$ cat config.mk
export PLATFORM = asap7
export DESIGN_NAME = sha256_msg_schedule
export DESIGN_NICKNAME = d
export VERILOG_FILES = /design/src/rtl/sha256_pkg.sv /design/src/rtl/sha256_small_sigma.sv /design/src/rtl/sha256_msg_schedule.sv
export SDC_FILE = /design/constraint.sdc
export NUM_CORES = 1
export LEC_CHECK = 0
export BUFFER_PORTS_ARGS = -buffer_cell BUFx4_ASAP7_75t_R
export CAP_MARGIN = 25
export CORE_MARGIN = 1.5
export CORE_UTILIZATION = 51
export CORNER = TC
export DETAILED_ROUTE_END_ITERATION = 10
export GPL_TIMING_DRIVEN = 1
export PLACE_DENSITY = 0.83
export SKIP_LAST_GASP = 1
export SYNTH_ARGS = -nofsm -noshare
export SYNTH_HDL_FRONTEND = slang
export SYNTH_SLANG_ARGS = --single-unit
$ cat constraint.sdc
# times in ps, capacitances in fF
create_clock -name clk -period 570 [get_ports clk]
set_input_delay 85.5 -clock clk [delete_from_list [all_inputs] [get_ports clk]]
set_output_delay 85.5 -clock clk [all_outputs]
set_load 10 [all_outputs]
$ cat src/rtl/sha256_pkg.sv
// Shared definitions for the SHA-256 message schedule.
// Holds the word width, the round count, the small-sigma rotate/shift
// amounts, the controller state encoding and a rotate-right helper.
package sha256_pkg;

  localparam int WORD_W     = 32;
  localparam int NUM_ROUNDS = 64;

  // s0(x) = ROTR7 ^ ROTR18 ^ SHR3
  localparam int S0_ROT_A = 7;
  localparam int S0_ROT_B = 18;
  localparam int S0_SHR   = 3;
  // s1(x) = ROTR17 ^ ROTR19 ^ SHR10
  localparam int S1_ROT_A = 17;
  localparam int S1_ROT_B = 19;
  localparam int S1_SHR   = 10;

  typedef enum logic [1:0] {
    IDLE = 2'd0,
    RUN  = 2'd1,
    DONE = 2'd2
  } state_t;

  typedef enum logic {
    SIGMA_S0 = 1'b0,
    SIGMA_S1 = 1'b1
  } sigma_sel_t;

  function automatic logic [WORD_W-1:0] rotr(input logic [WORD_W-1:0] x, input int n);
    return (x >> n) | (x << (WORD_W - n));
  endfunction

endpackage

$ cat src/rtl/sha256_small_sigma.sv
// SHA-256 small sigma function, purely combinational.
// Ports:
//   i_x : input word
//   o_y : s0(i_x) when SEL = SIGMA_S0, s1(i_x) when SEL = SIGMA_S1
module sha256_small_sigma
  import sha256_pkg::*;
#(
  parameter sigma_sel_t SEL = SIGMA_S0
) (
  input  logic [WORD_W-1:0] i_x,
  output logic [WORD_W-1:0] o_y
);

  if (SEL == SIGMA_S0) begin : g_s0
    assign o_y = rotr(i_x, S0_ROT_A) ^ rotr(i_x, S0_ROT_B) ^ (i_x >> S0_SHR);
  end else begin : g_s1
    assign o_y = rotr(i_x, S1_ROT_A) ^ rotr(i_x, S1_ROT_B) ^ (i_x >> S1_SHR);
  end

endmodule

$ cat src/rtl/sha256_msg_schedule.sv
// SHA-256 message schedule generator.
// Loads one 512-bit block into a 16-word sliding window and streams
// W_0..W_{NUM_ROUNDS-1} out with a valid/ready handshake, one word per
// cycle while the consumer is ready.
//
// state | meaning
// IDLE  | waiting for start; window holds last contents
// RUN   | window[0] presented as W_t, advances on each acceptance
// DONE  | one-cycle done pulse after the last word was accepted
//
// Ports:
//   clk      : clock, rising edge
//   rst      : synchronous reset, active low
//   start    : load block_in (only honoured in IDLE)
//   block_in : padded message block, M0 in [511:480]
//   w_ready  : consumer accepts w_out this cycle
//   w_out    : current schedule word W_t
//   w_valid  : w_out / w_idx are valid
//   w_idx    : round index t of w_out
//   busy     : high in RUN and DONE
//   done     : one-cycle pulse after the last word is accepted
// Only WORD_W = 32 is supported.
module sha256_msg_schedule #(
  parameter int NUM_ROUNDS = sha256_pkg::NUM_ROUNDS,
  parameter int WORD_W     = sha256_pkg::WORD_W
) (
  input  logic              clk,
  input  logic              rst,
  input  logic              start,
  input  logic [511:0]      block_in,
  input  logic              w_ready,
  output logic [WORD_W-1:0] w_out,
  output logic              w_valid,
  output logic [5:0]        w_idx,
  output logic              busy,
  output logic              done
);
  import sha256_pkg::*;

  state_t            r_state;
  state_t            w_state_nxt;
  logic [WORD_W-1:0] r_win [16];
  logic [5:0]        r_t;

  logic              w_load;
  logic              w_accept;
  logic              w_last;
  logic [WORD_W-1:0] w_s0;
  logic [WORD_W-1:0] w_s1;
  logic [WORD_W-1:0] w_new;

  sha256_small_sigma #(.SEL(SIGMA_S0)) u_s0 (.i_x(r_win[1]),  .o_y(w_s0));
  sha256_small_sigma #(.SEL(SIGMA_S1)) u_s1 (.i_x(r_win[14]), .o_y(w_s1));

  // window[15] after shift: W_{t+16} from pre-shift window, mod 2^32
  assign w_new    = w_s1 + r_win[9] + w_s0 + r_win[0];
  assign w_load   = (r_state == IDLE) && start;
  assign w_accept = (r_state == RUN) && w_ready;
  assign w_last   = (r_t == 6'(NUM_ROUNDS - 1));

  always_comb begin
    w_state_nxt = r_state;
    unique case (r_state)
      IDLE:    if (start) w_state_nxt = RUN;
      RUN:     if (w_accept && w_last) w_state_nxt = DONE;
      DONE:    w_state_nxt = IDLE;
      default: w_state_nxt = IDLE;
    endcase
  end

  always_ff @(posedge clk) begin
    if (!rst) begin
      r_state <= IDLE;
      r_t     <= '0;
      for (int i = 0; i < 16; i++) r_win[i] <= '0;
    end else begin
      r_state <= w_state_nxt;
      if (w_load) begin
        for (int i = 0; i < 16; i++) r_win[i] <= block_in[511 - 32*i -: 32];
        r_t <= '0;
      end else if (w_accept) begin
        for (int i = 0; i < 15; i++) r_win[i] <= r_win[i+1];
        r_win[15] <= w_new;
        // hold at the last index so w_idx never wraps
        if (!w_last) r_t <= r_t + 6'd1;
      end
    end
  end

  assign w_out   = r_win[0];
  assign w_idx   = r_t;
  assign w_valid = (r_state == RUN);
  assign busy    = (r_state != IDLE);
  assign done    = (r_state == DONE);

endmodule

==> run_results.csv, run 1 <==
group,metric,value,unit
sta,maxSlewHeadroom,-0.164,
sta,fmax,1720,MHz
place,place_hpwl,9460,um
worst_hold_path,hp-class,"in2reg",
floorplanning,rows,100,
detailed_routing,routed_wl,12100,um
clock_tree,clockRootBuffer,"BUFx8",
finish,drive_gt1_frac,0.417,
logic_synthesis,synth_fp_nets,3374,
detailed_routing,route.m4.wl,2430,um
job,drv_cap,0,
critical_path,cp-start-kind,"flop",
critical_path,critical_path.max_fanout,5,
sta,worst_pin_slew,373,ps
critical_path,r2r-end,"r_win[7][62]",
finish,area_growth,19.3,%
critical_path,r2r_cells,16,
sta,setup_ws,-10.4,ps
detailed_routing,vias_per_cell,8.47,
global_routing,grt_pass1_wl,16700,um
clock_tree,htreeDepth,1,
place,io_buffers,556,
global_routing,grt_max_degree,214,
detailed_routing,drtIter0Drc,1225,
critical_path,crit_required,652,ps
logic_synthesis,synth-main-ff-cell,"DFFHQNx1",
logic_synthesis,synth.distinct_cells,48,
detailed_routing,dr_total_vias,30072,
critical_path,cp-startpoint,"r_win[0][54]",
floorplanning,io_pins,557,
logic_synthesis,netlist_instances,2796,
sta,timing.hold.ws,10.9,ps
floorplanning,die_h,30.3,um
clock_tree,cts_buffers,29,
clock_tree,clk_latency,108,ps
place,gp_congestion,0.614,
sta,skew,16.0,ps
global_routing,overflow,0,
floorplanning,core,736,sq um
detailed_routing,drt-m2-wl,3850,um
logic_synthesis,synth_largest_area_cell,"DFFHQNx1",
sta,setup-tns-final,-46.2,ps
sta,layout_min_cycle_time,580,ps
critical_path,cp-end-kind,"flop",
floorplanning,die_x,30.3,um
finish,fillCellCount,3480,
clock_tree,cts_buffer_depth,3,
logic_synthesis,async_reset_ff_frac,0,
detailed_routing,wl_per_cell,3.42,um
logic_synthesis,synthesis.area,380,sq um
critical_path,arrival,662,ps
clock_tree,clkSinkCount,520,
critical_path,critPathKind,"reg2reg",
detailed_routing,drcViolationCount,0,
logic_synthesis,synthTopCellsByCount,"540 x INVx1, 520 x DFFHQNx1, 301 x AO221x1",
logic_synthesis,synth-seq-cells,520,
place,placed_cell_area,435,sq um
finish,antenna_cells,0,
sta,hold_viol,0,
finish,multi_input_area,187,sq um
detailed_routing,wl_m3,5420,um
critical_path,timing.rr.start,"r_win[0][54]",
logic_synthesis,synth_area_leaders,"DFFHQNx1 40%, AO221x1 12%, INVx1 6.2%",
finish,postLayoutCellArea,453,sq um
logic_synthesis,yosysWarningCount,1,
sta,setup_viol,8,
critical_path,critPathCapture,"r_win[7][62]",
run_status,status,"finished, violations left",
global_routing,grt_pass1_vias,25327,
global_routing,track_usage,0.149,
run_status,violations,"max-slew violations, negative setup slack",
sta,maxSlewViolCount,110,
critical_path,r2r_slack,-10,ps
sta,rsz0062_at_grt,"true",
detailed_routing,drt_first_pass_iters,7,
logic_synthesis,synth_most_common_cell,"INVx1",
floorplanning,initial_core_util,0.516,
clock_tree,cts_tree,"done",
pwr,vdd_ir_drop_max,5440,uV
sta,period_share,1.02,
pwr,p_leak,390,nW
finish,regArea,152,sq um
logic_synthesis,post_synth.cell_area_avg,0.136,sq um
floorplanning,die_area,918,sq um
clock_tree,cts.clk_slew.worst_paths,19,ps
clock_tree,holdBufCountCts,0,
logic_synthesis,synth_top_area_share,0.399,
pwr,powerDensity,9110,nW/um^2
detailed_routing,antenna_left,0,
finish,finalNetCount,3860,
logic_synthesis,yosysSeqAreaShare,0.399,
==> cell type report <==
type,instances,share of cell area
inverters,540,0.0522
repair buffers,698,0.158
flip-flops and latches,520,0.335
well taps,251,0.0162
clock buffers,42,0.0234
clock inverters,8,0.00264
multi-input cells,1493,0.413
==> where the power goes <==
part           total (mW)  internal [mW]  switching [mW]
Combinational        2.04           1.07           0.973
Clock               0.785          0.394           0.391
Sequential           1.30           1.24          0.0655
==> placed cells by master (no fill, tap or decap), types with 6 or more instances in the layout <==
cell type  count
AND2x2       102
AND2x4         7
AND3x1        10
AND4x1        13
AO21x1       159
AO221x1      301
AO222x2       64
AO32x1       137
AOI21x1       13
BUFx16f       26
BUFx3        120
BUFx4        556
BUFx4f         6
BUFx6f        17
DFFHQNx1     519
FAx1          62
INVx1        537
MAJx2         23
NAND2x1       26
NOR2x1        83
OA21x2       213
OAI21x1       13
OR2x2         16
OR3x1         16
XNOR2x1        6
XNOR2x2      132
XOR2x2        37
==> worst max-delay path: stages, from the launching register on <==
cell and delay, ps:
DFFHQNx1 60, BUFx3 26, XNOR2x2 36, XNOR2x2 31, FAx1 40, INVx1 19
FAx1 68, BUFx3 30, MAJx2 32, OA21x2 25, AO21x2 26, AOI221x1 33
BUFx3 31, AO211x2 26, AO32x1 27, XOR2x2 29, AOI21x1 12
==> worst min path at each step <==
stage / from / to / cells after the start
6_report: block_in[481] / r_win[0][1] / 2
5_1_grt: block_in[481] / r_win[0][1] / 2
4_1_cts: block_in[247] / r_win[4][23] / 2
3_5_place_dp: r_win[7][45] / r_win[7][45] / 1
3_3_place_gp: r_win[7][45] / r_win[7][45] / 1
2_1_floorplan: r_win[7][45] / r_win[7][45] / 1
==> state kept, by name (all words and copies together), names as in the netlist <==
signal and cells:
r_win 512, w_idx 6, r_state 2
==> per-layer routing <==
| layer | GRT usage | vias up | part of all wire |
|---|---|---|---|
| M5 | 0.0302 | 6 | 0.036 |
| M3 | 0.278 | 3252 | 0.45 |
| M4 | 0.0934 | 340 | 0.20 |
| M6 | 0 | 0 | 0.00016 |
| M7 | 0 | - | 0 |
| M1 | - | 10605 | - |
| M2 | 0.335 | 15869 | 0.32 |
==> timing repair <==
action	CTS	global route
setup endpoints to repair	23	23
resized for setup	1	16
pin swaps	24	49
gates cloned	0	0
setup buffers	28	30
==> metrics by stage <==
stage	setup WS (ps)	total power [mW]	std cells	utilization
after floorplan	-25.3	2.77	2796	-
after global placement	-32.4	3.17	3442	0.590
after detailed placement	-39.0	3.18	3442	0.590
after CTS	-3.21	3.99	3520	0.610
after global routing	-23.3	4.20	3552	0.615
final	-10.4	4.13	3552	0.615
==> kinds of logic (layout without fill, tap and decap cells) <==
| group | Yosys count | after routing | synth area share |
|---|---|---|---|
| compound gates | 936 | 936 | 0.304 |
| xor+xnor | 180 | 180 | 0.0764 |
| fa+ha+maj | 85 | 85 | 0.0412 |
| buf+inv | 783 | 1288 | 0.109 |
| flops | 520 | 520 | 0.399 |
| simple gates | 292 | 292 | 0.0697 |
Note: power is estimated with default switching activity, not from simulation.
==> run 2: changes to the inputs <==
- GPL_ROUTABILITY_DRIVEN: default -> 1
- RECOVER_POWER: default -> 50
==> run 2 against run 1 <==
The run still ends with max-slew violations, negative setup slack unresolved; power is 0.12% lower; non-clock buffer count stayed put; global-route usage stayed put; utilization is 0.25 points lower; largest power group unchanged; final cell count stayed put; die area stayed put.
==> run_results.csv, run 2 (synthesis results as in run 1) <==
group,metric,value,unit
run_status,status,"finished, violations left",
run_status,violations,"max-slew violations, negative setup slack",
sta,fmax,1720,MHz
clock_tree,cts.clk_slew.worst_paths,22,ps
critical_path,cp-end-kind,"flop",
floorplanning,rows,100,
clock_tree,clk_latency,108,ps
global_routing,track_usage,0.149,
floorplanning,die_h,30.3,um
pwr,vdd_ir_drop_max,5440,uV
floorplanning,die_x,30.3,um
sta,skew,17.4,ps
place,io_buffers,556,
detailed_routing,drt_first_pass_iters,5,
global_routing,grt_pass1_wl,16700,um
critical_path,crit_required,651,ps
detailed_routing,dr_total_vias,29918,
floorplanning,die_area,918,sq um
critical_path,critPathKind,"reg2reg",
worst_hold_path,min_from,"block_in[389]",
clock_tree,holdBufCountCts,0,
detailed_routing,vias_per_cell,8.42,
detailed_routing,drt-m2-wl,3860,um
global_routing,grt_pass1_vias,25327,
sta,layout_min_cycle_time,582,ps
pwr,fin_total_pwr,4.12,mW
finish,layout_common_cells,"537 x INVx1, 519 x DFFHQNx1, 515 x BUFx4",
critical_path,critical_path.max_fanout,5,
detailed_routing,wl_m3,5420,um
place,place_hpwl,9460,um
sta,setup_viol,8,
detailed_routing,drtIter0Drc,1216,
sta,maxSlewViolCount,453,
detailed_routing,wl_per_cell,3.42,um
critical_path,r2r-end,"r_win[7][62]",
finish,final_common_cell,"INVx1",
clock_tree,cts_buffers,29,
floorplanning,initial_core_util,0.516,
global_routing,overflow,0,
sta,hold_viol,0,
worst_hold_path,hp-class,"in2reg",
detailed_routing,antenna_left,0,
finish,drive_gt1_frac,0.417,
clock_tree,clkSinkCount,520,
sta,setup_ws,-11.8,ps
clock_tree,clockRootBuffer,"BUFx8",
sta,period_share,1.02,
global_routing,grt_max_degree,214,
detailed_routing,route.m4.wl,2410,um
critical_path,arrival,663,ps
detailed_routing,routed_wl,12100,um
detailed_routing,drcViolationCount,0,
critical_path,timing.rr.start,"r_win[0][54]",
worst_hold_path,hold_end,"r_win[1][37]",
critical_path,cp-start-kind,"flop",
worst_hold_path,min_delay_path_depth,2,
clock_tree,cts_tree,"done",
finish,final_cells,3552,
finish,area_growth,18.8,%
place,place_inst,3442,
sta,rsz0062_at_grt,"true",
sta,maxSlewHeadroom,-0.494,
pwr,powerDensity,9140,nW/um^2
sta,setup-tns-final,-50.7,ps
floorplanning,core,736,sq um
clock_tree,htreeDepth,1,
clock_tree,cts_buffer_depth,3,
pwr,p_leak,386,nW
finish,largest_reg_flops,512,
finish,largest-register,"r_win",
finish,antenna_cells,0,
finish,finalNetCount,3860,
critical_path,r2r_slack,-12,ps
critical_path,r2r_cells,16,
place,gp_congestion,0.614,
sta,worst_pin_slew,478,ps
job,drv_cap,0,
floorplanning,io_pins,557,
[run 2: timing repair]
| action | in CTS | in global routing |
|---|---|---|
| pin swaps | 24 | 49 |
| resized for setup | 1 | 16 |
| setup buffers | 28 | 30 |
| endpoints found under the hold margin | 0 | 0 |
| endpoints found under the setup margin | 23 | 23 |
[run 2: area by class of cell]
| cell class | count | area [sq um] |
|---|---|---|
| inverter | 540 | 23.7 |
| multi-input combinational | 1493 | 187 |
| sequential | 520 | 152 |
| timing repair buffer | 698 | 69.6 |
| clock buffer | 42 | 10.6 |
| tap | 251 | 7.32 |
| clock inverter | 8 | 1.20 |
| fill | 3506 | 285 |
[run 2: where the power goes]
| group | switching [mW] | internal (mW) | leakage, nW |
|---|---|---|---|
| Sequential | 0.0656 | 1.24 | 118 |
| Clock | 0.391 | 0.393 | 17.3 |
| Combinational | 0.973 | 1.06 | 251 |
| Total | 1.43 | 2.69 | 386 |
[run 2: metrics by stage]
| step | cell area [sq um] | hold slack [ps] | utilization | setup slack (ps) |
|---|---|---|---|---|
| after floorplan | 380 | 51.3 | - | -25.3 |
| after global placement | 435 | 52.5 | 0.590 | -32.4 |
| after detailed placement | 435 | 53.3 | 0.590 | -39.0 |
| after CTS | 449 | 11.2 | 0.610 | -3.21 |
| after global routing | 451 | 5.51 | 0.613 | -23.3 |
| final | 451 | 9.18 | 0.613 | -11.8 |
[run 2: layer usage]
metal  global-route usage  up-vias  share of wire
M3                  0.278     3152           0.45
M7                      0        -              0
M2                  0.335    15794           0.32
M6                      0        0        0.00049
M5                 0.0302       12          0.036
M4                 0.0934      356           0.20
M1                      -    10604              -
[run 2: how the worst max path moves through the flow]
stage	startpoint	end	slack (ps)	depth (start not counted)
finish	r_win[0][54]	r_win[7][62]	-12	16
global route	r_win[0][50]	r_win[7][59]	-23	17
floorplan	r_win[0][40]	r_win[7][59]	-25	16
detailed placement	r_win[0][49]	r_win[7][57]	-39	12
CTS	r_win[0][43]	r_win[7][59]	-3	13
global placement	r_win[0][49]	r_win[7][49]	-32	12
[run 2: worst max-delay path, stage by stage, from the launching register on]
cell and delay [ps]:
DFFHQNx1 60, BUFx3 26, XNOR2x2 36, XNOR2x2 32
FAx1 40, INVx1 19, FAx1 68, BUFx3 30
MAJx2 33, OA21x2 25, AO21x2 26, AOI221x1 33
BUFx3 31, AO211x2 26, AO32x1 27, XOR2x2 29
AOI21x1 12
==> run 3: changes to the inputs <==
- SYNTH_HIERARCHICAL: default -> 1
- SYNTH_MINIMUM_KEEP_SIZE: default -> 0
==> run 3 against run 2 <==
The run ends with negative setup slack unresolved; sequential power barely moved; register-to-register slack lost 16 ps; power rose by 8.5%; worst setup slack worse by 16 ps; clock skew decreased by 4.1 ps; global-route usage increased by 0.22 points; clock-buffer cell count shrank 2; synthesized cell count fell by 5.1%; non-clock buffer count up 23; critical endpoint is now r_win[1][251].
==> run_results.csv, run 3 <==
group,metric,value,unit
detailed_routing,drcViolationCount,0,
finish,finalNetCount,3756,
logic_synthesis,synth-main-ff-cell,"DFFHQNx1",
sta,period_share,1.05,
floorplanning,die_h,30.0,um
logic_synthesis,netlist_instances,2653,
logic_synthesis,yosysWarningCount,34,
critical_path,cp-start-kind,"flop",
logic_synthesis,synth_area_leaders,"DFFHQNx1 41%, AO222x2 11%, AO221x1 10%",
sta,setup_ws,-28.1,ps
logic_synthesis,synth_most_common_cell,"INVx1",
critical_path,critical_path.slowest_cell,"FAx1",
clock_tree,cts_buffer_depth,3,
clock_tree,cts_tree,"done",
critical_path,critPathKind,"reg2reg",
run_status,violations,"negative setup slack",
logic_synthesis,synth_fp_nets,3231,
logic_synthesis,synth_top_area_share,0.407,
logic_synthesis,synthesis.area,373,sq um
floorplanning,core,722,sq um
clock_tree,cts.clk_slew.worst_paths,22,ps
finish,drive_gt1_frac,0.481,
logic_synthesis,async_reset_ff_frac,0,
sta,worst_pin_slew,274,ps
detailed_routing,vias_per_cell,8.52,
global_routing,grt_max_degree,193,
floorplanning,rows,99,
logic_synthesis,synthTopCellsByCount,"604 x INVx1, 520 x DFFHQNx1, 265 x AO221x1",
floorplanning,die_area,902,sq um
global_routing,overflow,0,
critical_path,cp-end-kind,"flop",
clock_tree,clockRootBuffer,"BUFx8",
detailed_routing,dr_total_vias,29373,
place,io_buffers,556,
detailed_routing,wl_per_cell,3.50,um
detailed_routing,drtIter0Drc,1433,
clock_tree,holdBufCountCts,0,
floorplanning,die_x,30.0,um
global_routing,track_usage,0.152,
finish,largest_reg_flops,512,
critical_path,critPathTopFamily,"adder cells",
critical_path,arrival,691,ps
finish,antenna_cells,0,
logic_synthesis,synth.distinct_cells,38,
critical_path,path_cells,"INVx2, XNOR2x1, XNOR2x1, FAx1, INVx1, FAx1, FAx1, INVx1, MAJx2, MAJx2, OAI21x1, BUFx3, AO21x1, AO221x1, XOR2x2, AO21x1, OA21x2",
global_routing,grt_pass1_wl,16600,um
pwr,powerDensity,9980,nW/um^2
place,place_hpwl,9390,um
finish,layout_common_cells,"574 x INVx1, 531 x BUFx4, 520 x DFFHQNx1",
logic_synthesis,yosysSeqAreaShare,0.407,
critical_path,crit_required,663,ps
critical_path,critical_path.max_fanout,4,
clock_tree,cts_buffers,28,
critical_path,cp_num_buf_inv,4,
detailed_routing,drt_first_pass_iters,5,
floorplanning,initial_core_util,0.516,
run_status,status,"finished, violations left",
logic_synthesis,synth_largest_area_cell,"DFFHQNx1",
worst_hold_path,hp-class,"in2reg",
job,drv_cap,0,
pwr,vdd_ir_drop_max,8360,uV
pwr,fin_total_pwr,4.47,mW
critical_path,slowest_delay,95,ps
sta,fmax,1670,MHz
sta,rsz0062_at_grt,"true",
sta,maxSlewViolCount,0,
sta,skew,13.2,ps
pwr,p_leak,392,nW
place,gp_congestion,0.644,
finish,area_growth,20.3,%
logic_synthesis,post_synth.cell_area_avg,0.140,sq um
finish,final_common_cell,"INVx1",
sta,setup-tns-final,-241,ps
sta,layout_min_cycle_time,598,ps
floorplanning,io_pins,557,
clock_tree,clk_latency,111,ps
global_routing,grt_pass1_vias,25932,
logic_synthesis,synth-seq-cells,520,
detailed_routing,antenna_left,0,
clock_tree,clkSinkCount,520,
detailed_routing,routed_wl,12100,um
finish,final_core_util,0.621,
finish,largest-register,"r_win",
critical_path,path_common_cell,"FAx1",
sta,setup_viol,17,
sta,maxSlewHeadroom,0.144,
sta,hold_viol,0,
clock_tree,htreeDepth,1,
## run 3: cell types whose count changed in the layout (fill, tap and decap cells not counted), moves of 27 or more
cell	before	now
INVx1	537	574
AO222x2	64	224
AO32x1	137	0
XNOR2x2	132	21
BUFx3	117	146
XNOR2x1	6	107
AO221x1	301	265
INVx2	3	30
AO21x1	159	32
NOR2x1	83	9
## run 3: cells by family (layout without fill, tap and decap cells)
family	Yosys count	count (layout)	synth area share
AO/OA/AOI/OAI	792	792	0.294
XOR/XNOR	178	178	0.0809
AND/OR/NAND/NOR	241	241	0.0581
buffers and inverters	830	1376	0.115
flip-flops	520	520	0.407
adder cells (fa/ha/maj)	92	92	0.0446
## run 3: metrics by stage
stage                     cells  setup slack, ps  hold slack, ps  area (sq um)
after floorplan            2653            -18.2            50.9           373
after global placement     3319            -9.84            54.3           429
after detailed placement   3319            -24.0            54.8           429
after CTS                  3411            -3.55            2.70           445
after global routing       3447            -44.1          0.0437           448
final                      3447            -28.1            4.87           448
## run 3: repair_timing
item	4_1_cts	5_1_grt
setup buffers	41	35
setup endpoints to repair	22	22
resized for setup	3	31
pin swaps	30	36
gates cloned	0	0
## run 3: worst paths after layout
kind / start / end / slack, ps / cells after the start
setup reg to reg: r_win[1][211] / r_win[1][251] / -28 / 17
setup / recovery: r_win[1][211] / r_win[1][251] / -28 / 17
hold reg to reg: r_win[1][249] / r_win[1][249] / 56 / 1
hold / removal: block_in[223] / r_win[1][63] / 5 / 2
## run 3: layout make-up
class / instances / area, sq um
Timing Repair Buffer: 721 / 71.9
Sequential cell: 520 / 152
Fill cell: 3215 / 273
Multi-Input combinational cell: 1303 / 178
Tap cell: 248 / 7.23
Clock buffer: 40 / 10.6
Clock inverter: 11 / 1.98
Inverter: 604 / 26.9
## run 3: report_power, final
| group | internal [mW] | switching (mW) | leakage (nW) |
|---|---|---|---|
| clock network | 0.403 | 0.401 | 18.0 |
| registers | 1.26 | 0.0402 | 118 |
| logic | 1.21 | 1.16 | 256 |
| total | 2.87 | 1.60 | 392 |
## run 3: metal layers
metal / global-route usage / wire length (um) / part of all wire
M2: 0.310 / 3310 / 0.27
M3: 0.290 / 5480 / 0.45
M5: 0.0870 / 1260 / 0.10
M4: 0.0630 / 2020 / 0.17
M7: 0 / 0 / 0
M6: 0 / 0 / 0
